[src/rtl/mult_pkg.sv]
// Shared types and helpers for the sequential shift-and-add multiplier.
// Operand magnitude is computed on a 64-bit carrier and sized by the caller.
package mult_pkg;

  typedef enum logic [1:0] {
    IDLE,
    RUN,
    DONE
  } mstate_t;

  function automatic logic [63:0] abs_n(
    input logic [63:0] v,
    input int unsigned w,
    input logic        s
  );
    logic [63:0] m;
    logic [63:0] t;
    m = (w >= 64) ? '1 : ((64'd1 << w) - 64'd1);
    t = v >> (w - 1);
    // -2^(w-1) negates to itself and reads back as +2^(w-1) unsigned
    if (s && t[0])
      abs_n = (~v + 64'd1) & m;
    else
      abs_n = v & m;
  endfunction

endpackage

[src/rtl/seqmultiplier.sv]
// Sequential shift-and-add multiplier, one multiplier bit per clock.
// Signed mode multiplies magnitudes and negates the product at the end.
module seqmultiplier
  import mult_pkg::*;
#(
  parameter int N = 8
) (
  input  logic           clock,
  input  logic           n_reset,
  input  logic           start,
  input  logic           sgn,
  input  logic [N-1:0]   A,
  input  logic [N-1:0]   B,
  output logic           ready,
  output logic           done,
  output logic [2*N-1:0] Q
);

  localparam int CW = $clog2(N + 1);

  mstate_t        state_q, state_d;
  logic [N-1:0]   mcand_q, mcand_d;
  logic [N-1:0]   mplier_q, mplier_d;
  logic [2*N-1:0] acc_q, acc_d;
  logic [CW-1:0]  cnt_q, cnt_d;
  logic           neg_q, neg_d;
  logic [2*N-1:0] q_q, q_d;
  logic [N:0]     sum;

  always_comb begin
    state_d  = state_q;
    mcand_d  = mcand_q;
    mplier_d = mplier_q;
    acc_d    = acc_q;
    cnt_d    = cnt_q;
    neg_d    = neg_q;
    q_d      = q_q;
    sum      = '0;
    unique case (state_q)
      IDLE, DONE: begin
        if (start) begin
          mcand_d  = N'(abs_n(64'(A), N, sgn));
          mplier_d = N'(abs_n(64'(B), N, sgn));
          neg_d    = sgn & (A[N-1] ^ B[N-1]);
          acc_d    = '0;
          cnt_d    = CW'(N);
          state_d  = RUN;
        end
      end
      RUN: begin
        sum = {1'b0, acc_q[2*N-1:N]}
            + ({1'b0, mcand_q} & {(N+1){mplier_q[0]}});
        acc_d    = {sum, acc_q[N-1:1]};
        mplier_d = mplier_q >> 1;
        cnt_d    = cnt_q - CW'(1);
        if (cnt_q == CW'(1)) begin
          q_d     = neg_q ? (~acc_d + (2*N)'(1)) : acc_d;
          state_d = DONE;
        end
      end
      default: state_d = IDLE;
    endcase
  end

  always_ff @(posedge clock or negedge n_reset) begin
    if (!n_reset) begin
      state_q  <= IDLE;
      mcand_q  <= '0;
      mplier_q <= '0;
      acc_q    <= '0;
      cnt_q    <= '0;
      neg_q    <= 1'b0;
      q_q      <= '0;
    end else begin
      state_q  <= state_d;
      mcand_q  <= mcand_d;
      mplier_q <= mplier_d;
      acc_q    <= acc_d;
      cnt_q    <= cnt_d;
      neg_q    <= neg_d;
      q_q      <= q_d;
    end
  end

  assign ready = (state_q != RUN);
  assign done  = (state_q == DONE);
  assign Q     = q_q;

endmodule

[config.mk]
export PLATFORM = ihp-sg13g2
export DESIGN_NAME = seqmultiplier
export DESIGN_NICKNAME = d
export VERILOG_FILES = /design/src/rtl/mult_pkg.sv /design/src/rtl/seqmultiplier.sv
export SDC_FILE = /design/constraint.sdc
export NUM_CORES = 1
export LEC_CHECK = 0
export BUFFER_PORTS_ARGS = -buffer_cell sg13g2_buf_4
export CORE_MARGIN = 24
export CORE_UTILIZATION = 59
export DETAILED_ROUTE_END_ITERATION = 10
export PLACE_DENSITY_LB_ADDON = 0.12
export SLEW_MARGIN = 10
export SYNTH_ARGS = -nofsm -noshare
export SYNTH_HDL_FRONTEND = slang
export SYNTH_SLANG_ARGS = --single-unit
[constraint.sdc]
create_clock -name clock -period 2.61 [get_ports clock]
set_clock_uncertainty 0.1 [all_clocks]
set_input_delay 0.783 -clock clock [delete_from_list [all_inputs] [get_ports clock]]
set_output_delay 0.783 -clock clock [all_outputs]
set_load 0.02 [all_outputs]
==> results.cfg, run 1 <==
[status]
status = finished clean

[drt]
viasPerCell = 6.24
vias = 2802
wl_per_cell_um = 23.0
final_antenna_net_count = 0
dr.first_iter.drc_count = 174
dr.pass1.iters = 4
postRouteWirelength_um = 10300
drc = 0

[setup_path]
reg2reg_slack_ns = 0.36
cp_data_required_time_ns = 2.61
critPathArrivalTime_ns = 2.25
reg2regPathDepth = 9
rr_startpoint = mcand_q[0]
cp_max_fo = 7
r2r_end = Q[14]
crit_type = reg -> reg
crit_path_end = Q[14]
startpoint_type = flip-flop
cp-end-kind = flip-flop
crit_start = mcand_q[0]

[sta]
rsz0062_at_grt = false
hold_ws_ns = 0.187
fmax_mhz = 444
period_minus_slack_ns = 2.25
final.period_utilization_pct = 86.2
tightest_slew_ns = 0.428
tns_ns = 0
slew_viol_final = 0
slew_headroom_pct = 82.9
drv_fanout = 0
final_hold_viol_count = 0
setup_viol = 0

[clocking]
cts_max_level = 3
root_buffer = buf_4
cts_buffer_depth = 2
clk_latency_ns = 0.23
postCtsHoldBufs = 0
numClockSinks = 54
path_clk_slew_ns = 0.05
cts_tree = done
cts_setup_buffers = 0
cts_repair_resize_count = 0
cts-buffers-inserted = 9

[floorplan]
ios = 38
fp.coreArea_um2 = 9340
num_rows = 25
dieHeight_um = 147
taps = 0
die_w_um = 147
initial_core_util_pct = 62.3
die-area_um2 = 21700

[power]
power.net_switching_mw = 1.13
power_leakage_nw = 210
comb_power_share_pct = 38.9
ir_drop_mv = 4.99
power_frac_seq_pct = 52.3
intPower_mw = 2.27
fin_total_pwr_mw = 3.40
p_sw_share_pct = 33.1
clkPwrFrac_pct = 8.8
powerDensity_nw_per_um2 = 518

[place]
routabilityCongestion = 0.508
dp_hpwl_um = 8210
io_buffers = 37
dp.cells = 438

[synth]
synth_most_common_cell = dfrbpq_1
synth_common_cells = 54 x dfrbpq_1, 52 x o21ai_1, 50 x nand2_1
synth_nets = 412
yosys.area.top_type = dfrbpq_1
ys_seq_area_share_pct = 45.5
synth_flop_cell = dfrbpq_1
yosys.cell_types.count = 26
synth_area_per_cell_um2 = 14.8
synth_top_area_share_pct = 45.5
syn_area_um2 = 5820
syn_inst = 392
ys_ff_latch = 54
yosysWarningCount = 1
synthTopCellsByArea = dfrbpq_1 45%, o21ai_1 8.1%, xnor2_1 6.7%

[run]
max_cap_viol_count = 0

[global_route]
grt_pass1_vias = 2903
grt_pass1_wl_um = 17000
grt_start_max_net_pins = 9
antenna_found_initial = 0
gr-usage-all-layers_pct = 6.81
grt-ovfl-total = 0

[final_layout]
insertedDiodeCount = 0
syn_to_final_growth_pct = 12.6
drive_above_1_share_pct = 10.2
postLayoutCoreUtil_pct = 70.2
final_net_count = 469
stdcell_count = 449

[hold_path]
hold_class = reg -> reg
hp-start = Q[1]
[sequential cells by signal, indices dropped and copies added, names as in the netlist]
register	cells
Q	16
acc_q	15
cnt_q	4
mcand_q	8
mplier_q	8
neg_q	1
state_q	2
[critical path: stages, from the launching register on]
cell	delay, ns
dfrbpq_1	0.24
nand3_1	0.15
a21o_1	0.17
a221oi_1	0.38
nor4_1	0.15
nor3_1	0.23
a221oi_1	0.14
a221oi_1	0.33
xnor2_1	0.14
o21ai_1	0.09
[through the flow]
| step | setup WS [ns] | cell area, um2 |
|---|---|---|
| after detailed placement | 0.444 | 6410 |
| final | 0.359 | 6560 |
| after CTS | 0.428 | 6560 |
| after global routing | 0.153 | 6560 |
| after global placement | 0.483 | 6410 |
| after floorplan | 0.702 | 5820 |
[routing by layer]
layer / track usage [%] / up-vias / routed length [um]
Metal5: 0 / - / 0
Metal4: 0 / 0 / 249
Metal3: 11.4 / 46 / 4830
Metal2: 16.4 / 1246 / 5240
Metal1: - / 1510 / -
[power by group through the flow]
stage | Clock, mW | Sequential [mW] | Combinational, mW
4_1_cts | 0.309 | 1.78 | 1.32
3_5_place_dp | 0 | 1.79 | 1.32
6_report | 0.298 | 1.78 | 1.32
5_1_grt | 0.336 | 1.81 | 1.49
3_3_place_gp | 0 | 1.77 | 1.29
2_1_floorplan | 0 | 1.78 | 0.912
[worst min path at each step]
| stage | depth (start not counted) | to | slack (ns) |
|---|---|---|---|
| 3_5_place_dp | 2 | Q[1] | 0.18 |
| 4_1_cts | 2 | Q[1] | 0.19 |
| 3_3_place_gp | 2 | Q[11] | 0.18 |
| 2_1_floorplan | 1 | cnt_q[3] | 0.16 |
| 5_1_grt | 2 | Q[3] | 0.21 |
| 6_report | 2 | Q[1] | 0.19 |
[kinds of logic (layout without fill, tap and decap cells)]
family	after synthesis	after routing	synth area share, %
buffers and inverters	49	106	5.36
AND/OR/NAND/NOR	151	151	22.2
multiplexers	3	3	0.935
flip-flops	54	54	45.5
AO/OA/AOI/OAI	100	100	17.4
XOR/XNOR	35	35	8.73
[area by class of cell]
class / count / area [um2]
clock inverter: 2 / 10.9
multi-input combinational: 289 / 2860
timing repair buffer: 66 / 748
inverter: 29 / 158
sequential: 54 / 2650
clock buffer: 9 / 131
fill: 460 / 2790
[placed cells by master, fill, tap and decap left out, types with 2 or more instances in the layout]
| cell type | synthesis | final |
|---|---|---|
| xor2_1 | 8 | 8 |
| or4_1 | 2 | 2 |
| a21oi_1 | 15 | 15 |
| xnor2_1 | 27 | 27 |
| o21ai_1 | 52 | 52 |
| nor3_1 | 10 | 10 |
| nand3_1 | 12 | 12 |
| and3_1 | 4 | 4 |
| nand4_1 | 4 | 4 |
| a21o_1 | 8 | 8 |
| buf_1 | 15 | 29 |
| a22oi_1 | 17 | 17 |
| nand2b_1 | 9 | 9 |
| inv_1 | 29 | 31 |
| nand3b_1 | 2 | 2 |
| nor4_1 | 11 | 11 |
| nor2b_1 | 9 | 9 |
| nand2_1 | 50 | 50 |
| dfrbpq_1 | 54 | 54 |
| nor2_1 | 30 | 30 |
| buf_4 | 0 | 46 |
| a221oi_1 | 8 | 8 |
| mux2_1 | 3 | 3 |
| or2_1 | 6 | 6 |
(Power assumes the default switching activity.)
==> run 2: changes to the inputs <==
--- a/config.mk
+++ b/config.mk
@@ -5,10 +5,10 @@
 export SDC_FILE = /design/constraint.sdc
 export NUM_CORES = 1
 export LEC_CHECK = 0
-export BUFFER_PORTS_ARGS = -buffer_cell sg13g2_buf_4
 export CORE_MARGIN = 24
-export CORE_UTILIZATION = 59
+export CORE_UTILIZATION = 60
 export DETAILED_ROUTE_END_ITERATION = 10
+export DONT_BUFFER_PORTS = 1
 export PLACE_DENSITY_LB_ADDON = 0.12
 export SLEW_MARGIN = 10
 export SYNTH_ARGS = -nofsm -noshare
==> run 2 against run 1 <==
Effect of this change:
- sequential power rose by 3%
- hold slack improved by 0.0089 ns
- clock-buffer cell count did not move
- critical path depth did not move
- worst setup slack barely moved
- core utilization fell by 6.1 points
- register-to-register slack barely moved
- via count fell by 3.5%
- die area fell by 1.1%
==> results.cfg, run 2 (synthesis gave the netlist of run 1 again) <==
[setup_path]
critPathArrivalTime_ns = 2.25
cp_data_required_time_ns = 2.61
rr_startpoint = acc_q[8]
crit_start = acc_q[8]
startpoint_type = flip-flop
crit_type = reg -> reg
r2r_end = Q[14]
cp_max_fo = 7
cp-end-kind = flip-flop
crit_path_end = Q[14]
reg2regPathDepth = 9
reg2reg_slack_ns = 0.36

[power]
power_leakage_nw = 234
powerDensity_nw_per_um2 = 544
comb_power_share_pct = 34.2
ir_drop_mv = 6.91
power.net_switching_mw = 1.08
power_frac_seq_pct = 56.6
p_sw_share_pct = 33.3
clkPwrFrac_pct = 9.2
intPower_mw = 2.16

[final_layout]
drive_above_1_share_pct = 2.23
final_common_cell = dfrbpq_1
insertedDiodeCount = 0
layout_common_cells = 54 x dfrbpq_1, 52 x o21ai_1, 50 x nand2_1
largest_reg_flops = 16
postLayoutCoreUtil_pct = 64.0
syn_to_final_growth_pct = 2.28
final_net_count = 423

[floorplan]
die_w_um = 146
initial_core_util_pct = 62.6
dieHeight_um = 146
num_rows = 25
ios = 38
taps = 0
fp.coreArea_um2 = 9300
die-area_um2 = 21500

[place]
dp_hpwl_um = 7490
io_buffers = 0
routabilityCongestion = 0.505

[sta]
hold_ws_ns = 0.196
fmax_mhz = 444
final_hold_viol_count = 0
final.period_utilization_pct = 86.2
drv_fanout = 0
slew_headroom_pct = 81.7
setup_viol = 0
slew_viol_final = 0
tightest_slew_ns = 0.459
tns_ns = 0
rsz0062_at_grt = false
period_minus_slack_ns = 2.25

[global_route]
grt-ovfl-total = 0
gr-usage-all-layers_pct = 6.32
grt_start_max_net_pins = 55
antenna_found_initial = 0
use_metal4_pct = 0
grt_pass1_wl_um = 16000
top_usage_layer = Metal2
grt_pass1_vias = 2667
globalRoutemetal2Util_pct = 15.3
gr-usage-metal3_pct = 10.5

[hold_path]
hold_class = reg -> reg
holdPathStages = 1
hp-start = cnt_q[3]

[clocking]
cts_buffer_depth = 2
cts_setup_buffers = 0
cts_max_level = 3
clk_latency_ns = 0.23
cts_repair_resize_count = 0
path_clk_slew_ns = 0.05
postCtsHoldBufs = 0
cts-buffers-inserted = 9
cts_tree = done
numClockSinks = 54
root_buffer = buf_4

[drt]
dr.first_iter.drc_count = 181
viasPerCell = 6.71
wl_per_cell_um = 23.6
dr.pass1.iters = 4
final_antenna_net_count = 0
drc = 0
vias = 2705
postRouteWirelength_um = 9510

[run]
max_cap_viol_count = 0

[status]
status = finished clean
run 2: cell count changes in the layout (fill, tap and decap cells not counted):
cell	change
buf_1	-9
buf_4	-37
run 2: metrics by stage:
stage / instances / area [um2] / setup WS (ns) / power, mW
2_1_floorplan: 392 / 5820 / 0.702 / 2.69
3_3_place_gp: 392 / 5810 / 0.488 / 2.93
3_5_place_dp: 392 / 5810 / 0.421 / 2.96
4_1_cts: 403 / 5950 / 0.403 / 3.25
5_1_grt: 403 / 5950 / 0.125 / 3.47
6_report: 403 / 5950 / 0.359 / 3.24
run 2: power by group through the flow:
stage | clock [mW] | combinational (mW) | sequential (mW)
after global placement | 0 | 1.08 | 1.85
after CTS | 0.304 | 1.10 | 1.85
after global routing | 0.338 | 1.26 | 1.87
final | 0.297 | 1.11 | 1.83
after detailed placement | 0 | 1.10 | 1.86
after floorplan | 0 | 0.912 | 1.78
run 2: final cells by class:
cell class | count | area, um2
multi-input combinational | 289 | 2860
clock buffer | 9 | 131
sequential | 54 | 2650
fill | 487 | 3350
clock inverter | 2 | 10.9
timing repair buffer | 20 | 145
inverter | 29 | 158
run 2: how the worst min path moves through the flow:
stage                             end  slack [ns]
final                        cnt_q[3]        0.20
after detailed placement  mplier_q[7]        0.18
after floorplan              cnt_q[3]        0.16
after global routing      mplier_q[7]        0.22
after global placement    mplier_q[7]        0.18
after CTS                 mplier_q[7]        0.20
run 2: critical path, cell delays in order, from the launching register on:
cell and delay [ns]:
dfrbpq_1 0.24, nand3_1 0.16, a21o_1 0.17, a221oi_1 0.40, nor4_1 0.15, nor3_1 0.21
a221oi_1 0.14, a221oi_1 0.33, xnor2_1 0.14, o21ai_1 0.09
run 2: routing by layer:
layer	routed length [um]	vias to the layer above
Metal1	-	1410
Metal2	4730	1232
Metal3	4530	61
Metal4	249	2
Metal5	2	-
